$ cat src/rtl/k_digitrev_sink.sv
// k_digitrev_sink: accepts digit-reversed FFT result frames into a ping-pong
// pair of banks and re-emits each frame in natural bin order.
// Framing is driven by the sample counter; tlast only raises events.
module k_digitrev_sink #(
  parameter int TRANSFORM_LENGTH = 16,
  parameter int DATA_WIDTH       = 16,
  localparam int L               = $clog2(TRANSFORM_LENGTH)
) (
  input  logic                  aclk,
  input  logic                  areset,
  input  logic [DATA_WIDTH-1:0] s_axis_data_tdata,
  input  logic                  s_axis_data_tvalid,
  output logic                  s_axis_data_tready,
  input  logic                  s_axis_data_tlast,
  output logic [DATA_WIDTH-1:0] m_axis_data_tdata,
  output logic [L-1:0]          m_axis_data_tuser,
  output logic                  m_axis_data_tvalid,
  input  logic                  m_axis_data_tready,
  output logic                  m_axis_data_tlast,
  output logic                  event_tlast_unexpected,
  output logic                  event_tlast_missing
);

  localparam logic [L-1:0] LAST = L'(TRANSFORM_LENGTH - 1);

  typedef enum logic [1:0] {IDLE, STREAM, DRAIN} rd_state_t;

  // Reverse the base-4 digits of a bin index.
  function automatic logic [L-1:0] digitrev4(input logic [L-1:0] v);
    logic [L-1:0] r;
    r = '0;
    for (int i = 0; i < L / 2; i++) begin
      r[2*i +: 2] = v[L-2-2*i +: 2];
    end
    return r;
  endfunction

  // Both banks live in one array; the bank bit is the address MSB.
  logic [DATA_WIDTH-1:0] mem [0:2*TRANSFORM_LENGTH-1];

  logic [L-1:0]          wcnt;
  logic                  wbank;
  logic                  rbank;
  logic [1:0]            full;
  logic [L-1:0]          rcnt;
  rd_state_t             state;

  logic                  sp_valid;
  logic [DATA_WIDTH-1:0] sp_data;
  logic [L-1:0]          sp_user;
  logic                  sp_last;

  logic                  in_hs;
  logic                  close_bank;
  logic                  pop;
  logic [1:0]            occ_next;
  logic                  room;
  logic                  ren;
  logic                  rd_bank;
  logic [L-1:0]          rd_addr;
  logic                  rd_last;
  logic                  free_bank;
  logic [DATA_WIDTH-1:0] rd_word;

  assign s_axis_data_tready = !full[wbank];
  assign in_hs      = s_axis_data_tvalid && s_axis_data_tready;
  assign close_bank = in_hs && (wcnt == LAST);
  assign pop        = m_axis_data_tvalid && m_axis_data_tready;
  // Occupancy of the two-entry output buffer once this cycle's pop is taken.
  assign occ_next   = 2'(m_axis_data_tvalid) + 2'(sp_valid) - 2'(pop);
  assign room       = (occ_next <= 2'd1);
  assign rd_word    = mem[{rd_bank, rd_addr}];
  assign rd_last    = (rd_addr == LAST);

  // Read-issue decode: which bank/address is read this cycle and whether a bank is released.
  always_comb begin
    ren       = 1'b0;
    rd_bank   = rbank;
    rd_addr   = rcnt;
    free_bank = 1'b0;
    case (state)
      IDLE: begin
        ren = 1'b0;
      end
      STREAM: begin
        ren = room;
      end
      DRAIN: begin
        if (pop && m_axis_data_tlast) begin
          free_bank = 1'b1;
          if (full[~rbank]) begin
            ren     = 1'b1;
            rd_bank = ~rbank;
            rd_addr = '0;
          end else begin
            ren = 1'b0;
          end
        end else begin
          free_bank = 1'b0;
        end
      end
      default: begin
        ren = 1'b0;
      end
    endcase
  end

  // Sample storage: scatter each accepted sample to its digit-reversed slot.
  always_ff @(posedge aclk) begin
    if (in_hs) begin
      mem[{wbank, digitrev4(wcnt)}] <= s_axis_data_tdata;
    end
  end

  // Write counter, write-bank pointer and tlast framing events.
  always_ff @(posedge aclk or posedge areset) begin
    if (areset) begin
      wcnt                   <= '0;
      wbank                  <= 1'b0;
      event_tlast_unexpected <= 1'b0;
      event_tlast_missing    <= 1'b0;
    end else begin
      event_tlast_unexpected <= in_hs && s_axis_data_tlast && (wcnt != LAST);
      event_tlast_missing    <= in_hs && !s_axis_data_tlast && (wcnt == LAST);
      if (close_bank) begin
        wcnt  <= '0;
        wbank <= ~wbank;
      end else if (in_hs) begin
        wcnt <= wcnt + L'(1);
      end else begin
        wcnt <= wcnt;
      end
    end
  end

  // Per-bank full flags: set when the writer closes a bank, cleared when the reader frees it.
  always_ff @(posedge aclk or posedge areset) begin
    if (areset) begin
      full <= 2'b00;
    end else begin
      for (int b = 0; b < 2; b++) begin
        if (close_bank && (wbank == 1'(b))) begin
          full[b] <= 1'b1;
        end else if (free_bank && (rbank == 1'(b))) begin
          full[b] <= 1'b0;
        end else begin
          full[b] <= full[b];
        end
      end
    end
  end

  // Read sequencer: waits for a full bank, streams its addresses, then drains the output.
  always_ff @(posedge aclk or posedge areset) begin
    if (areset) begin
      state <= IDLE;
      rcnt  <= '0;
      rbank <= 1'b0;
    end else begin
      case (state)
        IDLE: begin
          if (full[rbank]) begin
            state <= STREAM;
            rcnt  <= '0;
          end
        end
        STREAM: begin
          if (room) begin
            rcnt <= rcnt + L'(1);
            if (rcnt == LAST) begin
              state <= DRAIN;
            end
          end
        end
        DRAIN: begin
          if (free_bank) begin
            rbank <= ~rbank;
            if (ren) begin
              state <= STREAM;
              rcnt  <= L'(1);
            end else begin
              state <= IDLE;
            end
          end
        end
        default: begin
          state <= IDLE;
        end
      endcase
    end
  end

  // Output skid buffer: the head drives the master port, the spare absorbs the RAM latency.
  always_ff @(posedge aclk or posedge areset) begin
    if (areset) begin
      m_axis_data_tvalid <= 1'b0;
      m_axis_data_tdata  <= '0;
      m_axis_data_tuser  <= '0;
      m_axis_data_tlast  <= 1'b0;
      sp_valid           <= 1'b0;
      sp_data            <= '0;
      sp_user            <= '0;
      sp_last            <= 1'b0;
    end else if (!m_axis_data_tvalid || pop) begin
      if (sp_valid) begin
        m_axis_data_tvalid <= 1'b1;
        m_axis_data_tdata  <= sp_data;
        m_axis_data_tuser  <= sp_user;
        m_axis_data_tlast  <= sp_last;
        sp_valid           <= ren;
        sp_data            <= rd_word;
        sp_user            <= rd_addr;
        sp_last            <= rd_last;
      end else begin
        m_axis_data_tvalid <= ren;
        if (ren) begin
          m_axis_data_tdata <= rd_word;
          m_axis_data_tuser <= rd_addr;
          m_axis_data_tlast <= rd_last;
        end
      end
    end else if (ren) begin
      sp_valid <= 1'b1;
      sp_data  <= rd_word;
      sp_user  <= rd_addr;
      sp_last  <= rd_last;
    end
  end

endmodule

$ cat config.mk
export PLATFORM = ihp-sg13g2
export DESIGN_NAME = k_digitrev_sink
export DESIGN_NICKNAME = d
export VERILOG_FILES = /design/src/rtl/k_digitrev_sink.sv
export SDC_FILE = /design/constraint.sdc
export NUM_CORES = 1
export LEC_CHECK = 0
export ABC_AREA = 0
export BUFFER_PORTS_ARGS = -buffer_cell sg13g2_buf_2
export CAP_MARGIN = 20
export CORE_MARGIN = 22
export CORE_UTILIZATION = 49
export CTS_CLUSTER_DIAMETER = 100
export DETAILED_ROUTE_END_ITERATION = 6
export GPL_TIMING_DRIVEN = 1
export PLACE_DENSITY = 0.67
export SLEW_MARGIN = 20
export SYNTH_ARGS = -nofsm -noshare
export SYNTH_HDL_FRONTEND = slang
export SYNTH_SLANG_ARGS = --single-unit
$ cat constraint.sdc
create_clock -name aclk -period 2.8 [get_ports aclk]
set_clock_uncertainty 0.1 [all_clocks]
set_input_delay 0.7 -clock aclk [delete_from_list [all_inputs] [get_ports aclk]]
set_output_delay 0.7 -clock aclk [all_outputs]
set_load 0.01 [all_outputs]
==> results.py, run 1 <==
metrics = {
    "floorplan": {
        "start_util": 0.4969,
        "core_mm2": 0.1021,
        "die_area_mm2": 0.1338,
        "dieHeight_um": 365.8,
        "tap_cells": 0,
        "dieWidth_um": 365.8,
        "rows": 84,
        "pin_count": 46,
    },
    "drt": {
        "firstDrtPassIters": 5,
        "drt_first_iter_violations": 1152,
        "vias": 19880,
        "postRouteAntennaNets": 0,
        "viasPerCell": 6.322,
        "drc": 0,
        "drt-total-wl_um": 109000,
        "wl_per_cell_um": 34.68,
    },
    "grt": {
        "grt_pass1_vias": 20580,
        "track_usage": 0.1062,
        "grt_pass1_wl_um": 160500,
        "grt_remaining_overflow": 0,
        "grt_antenna_before_repair": 0,
        "grt_max_degree": 17,
    },
    "sta": {
        "min_period_over_period": 0.9284,
        "whs_ps": 186.3,
        "fmax_mhz": 384.7,
        "timing.setup.tns_ps": 0,
        "setup_slack_ps": 200.6,
        "finalHoldViolCount": 0,
        "drv_slew": 0,
        "fin_crit_ps": 2599,
        "drv_fanout": 1,
        "rsz0062_at_grt": "false",
        "finalSetupViolations": 0,
        "tightest_slew_ps": 544.6,
        "maxSlewHeadroom": 0.7828,
    },
    "yosys": {
        "ys_ff_latch": 572,
        "netlist_area_mm2": 0.05074,
        "ys.flop_type": "dfrbpq_1",
        "ys_seq_area_frac": 0.5523,
        "syn_area_per_cell_um2": 20.91,
        "synthCells": 2427,
        "yosysUniqueCellTypes": 38,
        "ys_warn_count": 1,
    },
    "clocking": {
        "clock-root-buffer": "buf_16",
        "clk_pin_slew_worst_paths_ps": 30,
        "clockBufferDepth": 3,
        "cts_inserted_buffers": 89,
        "cts_resized": 0,
        "insertion_delay_ps": 350,
        "cts_sinks": 572,
        "ctsHoldBuffers": 0,
        "cts_tree": "built",
        "post-cts-setup-buffers": 0,
        "cts_max_level": 4,
    },
    "run_status": {
        "violations": "fanout limit",
        "status": "finished, violations left",
    },
    "place": {
        "port_buffers": 45,
        "gp_congestion": 0.5172,
        "placed_cell_area_mm2": 0.05483,
        "dp_worst_setup_slack_ps": 126.6,
        "hpwlAfterDp_um": 83660,
    },
    "setup_path": {
        "cp_common_cell": "buf_1",
        "crit_fanout": 8,
        "cp.required_ps": 2920,
        "crit_family": "buffers and inverters",
        "critPathSlowestCell": "dfrbpq_1",
        "endpoint_kind": "register",
        "worst-path-buf-inv": 6,
        "start_kind": "register",
        "cp.arrival_ps": 2720,
        "crit_chain": "buf_8, buf_2, buf_8, buf_1, buf_1, nand2b_1, nand3_1, nand4_1, a21oi_1, a221oi_1, buf_1, nor3_2, a21o_1",
        "criticalPathCategory": "register to register",
        "worst_path_largest_cell_delay_ps": 370,
    },
    "power_and_ir_drop": {
        "switching_share": 0.2415,
        "p_leak_nw": 3058,
        "pwr-share-comb": 0.242,
        "power_frac_clock": 0.229,
        "intPower_w": 0.02497,
        "seqPwrFrac": 0.529,
        "p_sw_w": 0.007951,
        "cellPowerDensity_mw_per_mm2": 555.7,
        "irDropWorstVdd_mv": 10.71,
    },
    "final_layout": {
        "antenna_cells": 0,
        "syn_to_final_growth_pct": 16.76,
        "fillers": 5171,
        "fin_util": 0.5802,
        "design_area_mm2": 0.05924,
        "drive_above_1_share": 0.07061,
        "layout.nets": 3158,
    },
    "run": {
        "drv_cap": 0,
    },
    "worst_hold_path": {
        "hold_class": "register to register",
    },
}
-- power groups by stage --
stage	Combinational, W	Clock [W]	Sequential, W
6_report	0.00798	0.00754	0.0174
5_1_grt	0.00865	0.00786	0.0176
4_1_cts	0.00791	0.00758	0.0174
3_5_place_dp	0.00783	0	0.0175
3_3_place_gp	0.00770	0	0.0173
2_1_floorplan	0.00589	0	0.0169
-- worst paths after layout --
path,startpoint,endpoint,slack [ps],cells after the start
max,rcnt[2],m_axis_data_tdata[11],200,13
min,sp_last,sp_last,190,2
max reg2reg,rcnt[2],m_axis_data_tdata[11],200,13
min reg2reg,sp_last,sp_last,190,2
max in group asynchronous,areset,sp_data[7],1470,4
min in group asynchronous,areset,m_axis_data_tuser[0],500,2
-- cells in the final DEF (no fill, tap or decap), drive strengths merged --
| cell type | n |
|---|---|
| dfrbpq | 572 |
| mux2 | 564 |
| tiehi | 512 |
| buf | 483 |
| o21ai | 202 |
| nand2 | 154 |
| nand3 | 123 |
| a21oi | 98 |
| nand2b | 79 |
| inv | 60 |
| nor2 | 59 |
| a221oi | 45 |
| and2 | 36 |
| a22oi | 35 |
| nor3 | 23 |
| or2 | 19 |
| mux4 | 18 |
| nand4 | 18 |
| a21o | 17 |
| nor2b | 11 |
| and3 | 5 |
| xnor2 | 4 |
| nand3b | 2 |
| or3 | 2 |
| and4 | 1 |
| nor4 | 1 |
| xor2 | 1 |
-- stage by stage --
step / total power (W) / cells
floorplan: 0.02279 / 2938
global placement: 0.02505 / 3045
detailed placement: 0.02531 / 3046
CTS: 0.03289 / 3144
global route: 0.03416 / 3144
finish: 0.03292 / 3144
-- flip-flops by register name, indices dropped and copies added (netlist names), 4 cells and up --
name               flops
rcnt                   4
sp_user                4
m_axis_data_tdata     16
m_axis_data_tuser      4
wcnt                   4
sp_data               16
mem                  512
-- synthesized netlist by cell type (14+ instances only) --
library cell / count / area [um^2]
o21ai_1: 202 / 1833
nor3_2: 14 / 228.6
or2_1: 19 / 172.4
nand4_1: 18 / 196.0
a21o_1: 17 / 215.9
buf_1: 109 / 791.1
and2_1: 36 / 326.6
a22oi_1: 35 / 379.7
mux4_1: 18 / 685.8
nand2b_1: 79 / 716.7
a21oi_1: 98 / 889.1
buf_2: 123 / 1116
nand2_1: 153 / 1110
buf_4: 29 / 420.9
a221oi_1: 45 / 653.2
nor2_1: 57 / 413.7
inv_1: 57 / 310.3
buf_8: 15 / 353.8
mux2_1: 563 / 10220
nand3_1: 123 / 1116
dfrbpq_1: 572 / 28020
-- metal layers --
layer   routed length [um]  GRT usage  vias up
Metal5                  60          0        -
Metal4                4523   0.003350       20
Metal3               48780     0.1710      563
Metal2               55660     0.2595     9427
Metal1                   -          -     9866
-- kinds of logic (layout without fill, tap and decap cells) --
logic type | after synthesis | in the layout | synth area share
AOI/OAI and AO/OA | 397 | 397 | 0.07825
xor gates and xnor gates | 5 | 5 | 0.001430
buffers and inverters | 337 | 543 | 0.06104
DFF | 572 | 572 | 0.5523
muxes | 582 | 582 | 0.2152
other | 1 | 512 | 0.0001430
and+or+nand+nor | 533 | 533 | 0.09162
-- worst reg2reg max path, stage by stage (launching register included) --
cell	delay, ps
dfrbpq_1	370
buf_8	160
buf_2	190
buf_8	150
buf_1	150
buf_1	190
nand2b_1	110
nand3_1	140
nand4_1	120
a21oi_1	100
a221oi_1	320
buf_1	180
nor3_2	60
a21o_1	120
-- cell type report --
cell class,count,area (um^2),share of cell area
sequential,572,28020,0.4730
multi-input combinational,1517,19610,0.3311
clock buffer,97,4400,0.07427
tie,512,3716,0.06272
timing repair buffer,386,3157,0.05329
inverter,59,324.8,0.005482
clock inverter,1,10.89,0.0001838
(Power assumes the default switching activity.)
==> run 2: changes to the inputs <==
==> constraint.sdc (replaced) <==
create_clock -name aclk -period 3.1 [get_ports aclk]
set_clock_uncertainty 0.1 [all_clocks]
set_input_delay 0.775 -clock aclk [delete_from_list [all_inputs] [get_ports aclk]]
set_output_delay 0.775 -clock aclk [all_outputs]
set_load 0.01 [all_outputs]
==> results.py, run 2 (synthesized netlist as in run 1, its figures left out) <==
metrics = {
    "worst_hold_path": {
        "hold_class": "register to register",
    },
    "clocking": {
        "cts_tree": "built",
        "clock-root-buffer": "buf_16",
        "insertion_delay_ps": 340,
        "cts_sinks": 572,
        "ctsHoldBuffers": 0,
        "cts_resized": 0,
        "cts_inserted_buffers": 89,
        "clk_pin_slew_worst_paths_ps": 20,
        "post-cts-setup-buffers": 0,
        "cts_max_level": 4,
        "clockBufferDepth": 3,
    },
    "grt": {
        "track_usage": 0.1042,
        "grt_max_degree": 17,
        "grt_pass1_wl_um": 158200,
        "grt_remaining_overflow": 0,
        "grt_pass1_vias": 20520,
        "grt_antenna_before_repair": 0,
    },
    "drt": {
        "viasPerCell": 6.312,
        "postRouteAntennaNets": 0,
        "metal2_length_um": 54160,
        "drt_first_iter_violations": 974,
        "dr_wl_metal3_um": 47920,
        "vias": 19670,
        "dr_wl_metal4_um": 4633,
        "firstDrtPassIters": 5,
        "wl_per_cell_um": 34.25,
        "drt-total-wl_um": 106700,
        "drc": 0,
    },
    "place": {
        "hpwlAfterDp_um": 82070,
        "dp_worst_setup_slack_ps": 132.4,
        "gp_congestion": 0.5117,
        "port_buffers": 45,
    },
    "final_layout": {
        "antenna_cells": 0,
        "drive_above_1_share": 0.06194,
        "layout.nets": 3130,
        "syn_to_final_growth_pct": 16.06,
        "final_common_cell": "dfrbpq_1",
        "top_regs": "mem x512, m_axis_data_tdata x16, sp_data x16",
        "largest_reg_flops": 512,
        "fin_util": 0.5767,
        "regMostFlops": "mem",
        "mostFrequentLayoutCells": "dfrbpq_1 (572), mux2_1 (563), tiehi (512)",
    },
    "run": {
        "drv_cap": 0,
    },
    "setup_path": {
        "crit_chain": "buf_2, nand3_1, o21ai_1, nor3_1, nand3_1, nand4_1, a21oi_1, mux2_1",
        "criticalPathCategory": "input pin to register",
        "start_kind": "input pin",
        "crit_family": "simple AND/OR/NAND/NOR gates",
        "cp.arrival_ps": 2860,
        "worst_path_largest_cell_delay_ps": 670,
        "cp_common_cell": "nand3_1",
        "crit_fanout": 8,
        "endpoint_kind": "register",
        "critPathSlowestCell": "nor3_1",
        "cp.required_ps": 3220,
        "worst-path-buf-inv": 1,
    },
    "power_and_ir_drop": {
        "cellPowerDensity_mw_per_mm2": 502.3,
        "p_leak_nw": 3085,
        "irDropWorstVdd_mv": 8.717,
    },
    "sta": {
        "timing.setup.tns_ps": 0,
        "fin_crit_ps": 2743,
        "finalHoldViolCount": 0,
        "setup_slack_ps": 357.0,
        "drv_slew": 0,
        "rsz0062_at_grt": "false",
        "min_period_over_period": 0.8848,
        "fmax_mhz": 364.6,
        "tightest_slew_ps": 750.2,
        "whs_ps": 189.5,
        "drv_fanout": 1,
        "finalSetupViolations": 0,
        "maxSlewHeadroom": 0.7008,
    },
    "run_status": {
        "status": "finished, violations left",
        "violations": "fanout limit",
    },
    "floorplan": {
        "dieWidth_um": 365.8,
        "tap_cells": 0,
        "pin_count": 46,
        "rows": 84,
        "start_util": 0.4969,
        "die_area_mm2": 0.1338,
        "core_mm2": 0.1021,
        "dieHeight_um": 365.8,
    },
}
## run 2: cell types whose count changed in the layout (fill, tap and decap cells not counted)
cell / delta
buf_2: -21
buf_8: -6
buf_1: +1
buf_4: -2
## run 2: worst paths after layout
check / startpoint / cells past startpoint / endpoint / slack (ps)
worst min register to register: sp_data[5] / 2 / sp_data[5] / 190
worst max register to register: rcnt[0] / 7 / sp_data[15] / 460
max in group asynchronous: areset / 4 / rcnt[0] / 1590
min in group asynchronous: areset / 2 / m_axis_data_tuser[1] / 700
worst min-delay path: sp_data[5] / 2 / sp_data[5] / 190
worst max-delay path: m_axis_data_tready / 8 / sp_data[15] / 360
## run 2: routing by layer
layer / share of wire / vias up / global-route usage
Metal5: 0.00012 / - / 0
Metal4: 0.043 / 2 / 0.006541
Metal3: 0.45 / 550 / 0.1679
Metal2: 0.51 / 9294 / 0.2514
Metal1: - / 9823 / -
## run 2: power by group
| part | internal, W | total (W) | switching, W |
|---|---|---|---|
| clock network | 0.00454 | 0.00682 | 0.00227 |
| logic | 0.00345 | 0.00706 | 0.00361 |
| registers | 0.0145 | 0.0157 | 0.00120 |
| total | 0.0225 | 0.0296 | 0.00708 |
## run 2: tightest hold or removal path: stages, from the launching register on
cell      delay, ps
dfrbpq_1        180
nand2_1          40
o21ai_1          40
## run 2: metrics by stage
step / power [W] / std cells / area, um^2
detailed placement: 0.02272 / 3018 / 54480
finish: 0.02958 / 3116 / 58890
floorplan: 0.02058 / 2938 / 54450
global route: 0.03073 / 3116 / 58890
CTS: 0.02956 / 3116 / 58890
global placement: 0.02250 / 3018 / 54480
## run 2: area by class of cell
type                    count  area [um^2]
flip-flops and latches    572        28020
repair buffers            358         2803
clock inverters             1        10.89
tie cells                 512         3716
inverters                  59        324.8
clock buffers              97         4400
multi-input cells        1517        19610
fillers                  5172        43220
==> run 3: changes to the inputs <==
--- a/config.mk
+++ b/config.mk
@@ -6,12 +6,12 @@
 export NUM_CORES = 1
 export LEC_CHECK = 0
 export ABC_AREA = 0
-export BUFFER_PORTS_ARGS = -buffer_cell sg13g2_buf_2
 export CAP_MARGIN = 20
 export CORE_MARGIN = 22
 export CORE_UTILIZATION = 49
 export CTS_CLUSTER_DIAMETER = 100
 export DETAILED_ROUTE_END_ITERATION = 6
+export DONT_BUFFER_PORTS = 1
 export GPL_TIMING_DRIVEN = 1
 export PLACE_DENSITY = 0.67
 export SLEW_MARGIN = 20
==> results.py, run 3 (synthesized netlist as in run 1, its figures left out) <==
metrics = {
    "run_status": {
        "status": "finished, violations left",
        "violations": "fanout limit",
    },
    "sta": {
        "fin_crit_ps": 2446,
        "min_period_over_period": 0.7892,
        "setup_slack_ps": 653.6,
        "fmax_mhz": 408.8,
        "rsz0062_at_grt": "false",
        "timing.setup.tns_ps": 0,
        "finalSetupViolations": 0,
        "finalHoldViolCount": 0,
        "tightest_slew_ps": 745.8,
        "drv_slew": 0,
        "maxSlewHeadroom": 0.7026,
        "drv_fanout": 1,
    },
    "power_and_ir_drop": {
        "pwr-share-comb": 0.231,
        "switching_share": 0.2360,
        "p_leak_nw": 3126,
        "p_sw_w": 0.006937,
        "cellPowerDensity_mw_per_mm2": 505.8,
        "finalPower_w": 0.02939,
        "intPower_w": 0.02245,
        "irDropWorstVdd_mv": 5.559,
        "seqPwrFrac": 0.537,
        "power_frac_clock": 0.232,
    },
    "clocking": {
        "cts_tree": "built",
        "cts_inserted_buffers": 89,
        "cts_resized": 0,
        "clock-root-buffer": "buf_16",
        "post-cts-setup-buffers": 0,
        "insertion_delay_ps": 330,
        "ctsHoldBuffers": 0,
        "cts_max_level": 4,
        "clk_pin_slew_worst_paths_ps": 20,
        "clockBufferDepth": 3,
        "cts_sinks": 572,
    },
    "floorplan": {
        "dieWidth_um": 365.8,
        "rows": 84,
        "tap_cells": 0,
        "core_mm2": 0.1021,
        "pin_count": 46,
        "die_area_mm2": 0.1338,
        "start_util": 0.4969,
        "dieHeight_um": 365.8,
    },
    "drt": {
        "wl_per_cell_um": 35.48,
        "vias": 19210,
        "drt_first_iter_violations": 1155,
        "drc": 0,
        "firstDrtPassIters": 5,
        "drt-total-wl_um": 106900,
        "viasPerCell": 6.375,
        "postRouteAntennaNets": 0,
    },
    "final_layout": {
        "syn_to_final_growth_pct": 14.51,
        "final_common_cell": "dfrbpq_1",
        "largest_reg_flops": 512,
        "layout.nets": 3026,
        "fin_cells": 3013,
        "top_regs": "mem x512, m_axis_data_tdata x16, sp_data x16",
        "mostFrequentLayoutCells": "dfrbpq_1 (572), mux2_1 (563), tiehi (512)",
        "antenna_cells": 0,
        "regMostFlops": "mem",
        "drive_above_1_share": 0.04713,
        "fillers": 5157,
    },
    "place": {
        "dp.cells": 2914,
        "dp_worst_setup_slack_ps": 377.8,
        "gp_congestion": 0.4962,
        "port_buffers": 0,
        "hpwlAfterDp_um": 76990,
    },
    "grt": {
        "grt_pass1_vias": 19900,
        "grt_pass1_wl_um": 156900,
        "grt_max_degree": 33,
        "grt_remaining_overflow": 0,
        "grt_antenna_before_repair": 0,
        "track_usage": 0.1042,
    },
    "setup_path": {
        "cp.required_ps": 3210,
        "start_kind": "input pin",
        "endpoint_kind": "register",
        "crit_fanout": 8,
        "cp.arrival_ps": 2560,
        "criticalPathCategory": "input pin to register",
    },
    "run": {
        "drv_cap": 0,
    },
    "worst_hold_path": {
        "hold_class": "register to register",
    },
}
run 3: path summary, 6_finish.rpt:
check / start / end / slack, ps / cells after the start
max: m_axis_data_tready / m_axis_data_tdata[1] / 650 / 9
min: sp_user[1] / sp_user[1] / 190 / 2
max reg2reg: rcnt[1] / sp_data[3] / 660 / 9
min reg2reg: sp_user[1] / sp_user[1] / 190 / 2
max in group asynchronous: areset / m_axis_data_tdata[9] / 1680 / 3
min in group asynchronous: areset / sp_user[3] / 650 / 1
run 3: per-stage QoR:
| step | cell area (um^2) | util | hold WS, ps |
|---|---|---|---|
| after global placement | 53680 | 0.5256 | 173.1 |
| final | 58100 | 0.5690 | 186.3 |
| after CTS | 58100 | 0.5690 | 185.9 |
| after global routing | 58100 | 0.5690 | 198.5 |
| after floorplan | 54450 | - | 162.5 |
| after detailed placement | 53680 | 0.5256 | 178.6 |
run 3: critical path, cell delays in order:
cell and delay [ps]:
nand3_1 170, o21ai_1 400, buf_1 240, nand2_1 160, buf_1 190, a21oi_1 160
a221oi_1 190, nor3_2 150, a21o_1 130
run 3: layer usage:
metal / up-vias / routed length, um / global-route usage
Metal2: 9032 / 53360 / 0.2465
Metal1: 9616 / - / -
Metal4: 9 / 4882 / 0.007849
Metal3: 551 / 48570 / 0.1708
Metal5: - / 80 / 0
run 3: final cells by class:
type | count | area, um^2 | area share
repair buffers | 254 | 1999 | 0.03441
flip-flops and latches | 572 | 28020 | 0.4823
inverters | 59 | 324.8 | 0.005590
clock buffers | 98 | 4424 | 0.07613
clock inverters | 1 | 5.443 | 0.00009368
multi-input cells | 1517 | 19610 | 0.3376
tie cells | 512 | 3716 | 0.06395
run 3: power groups by stage:
stage          combinational (W)  sequential (W)  clock (W)
2_1_floorplan            0.00532          0.0153          0
5_1_grt                  0.00738          0.0160    0.00710
3_5_place_dp             0.00665          0.0159          0
3_3_place_gp             0.00651          0.0157          0
6_report                 0.00678          0.0158    0.00683
4_1_cts                  0.00672          0.0158    0.00686
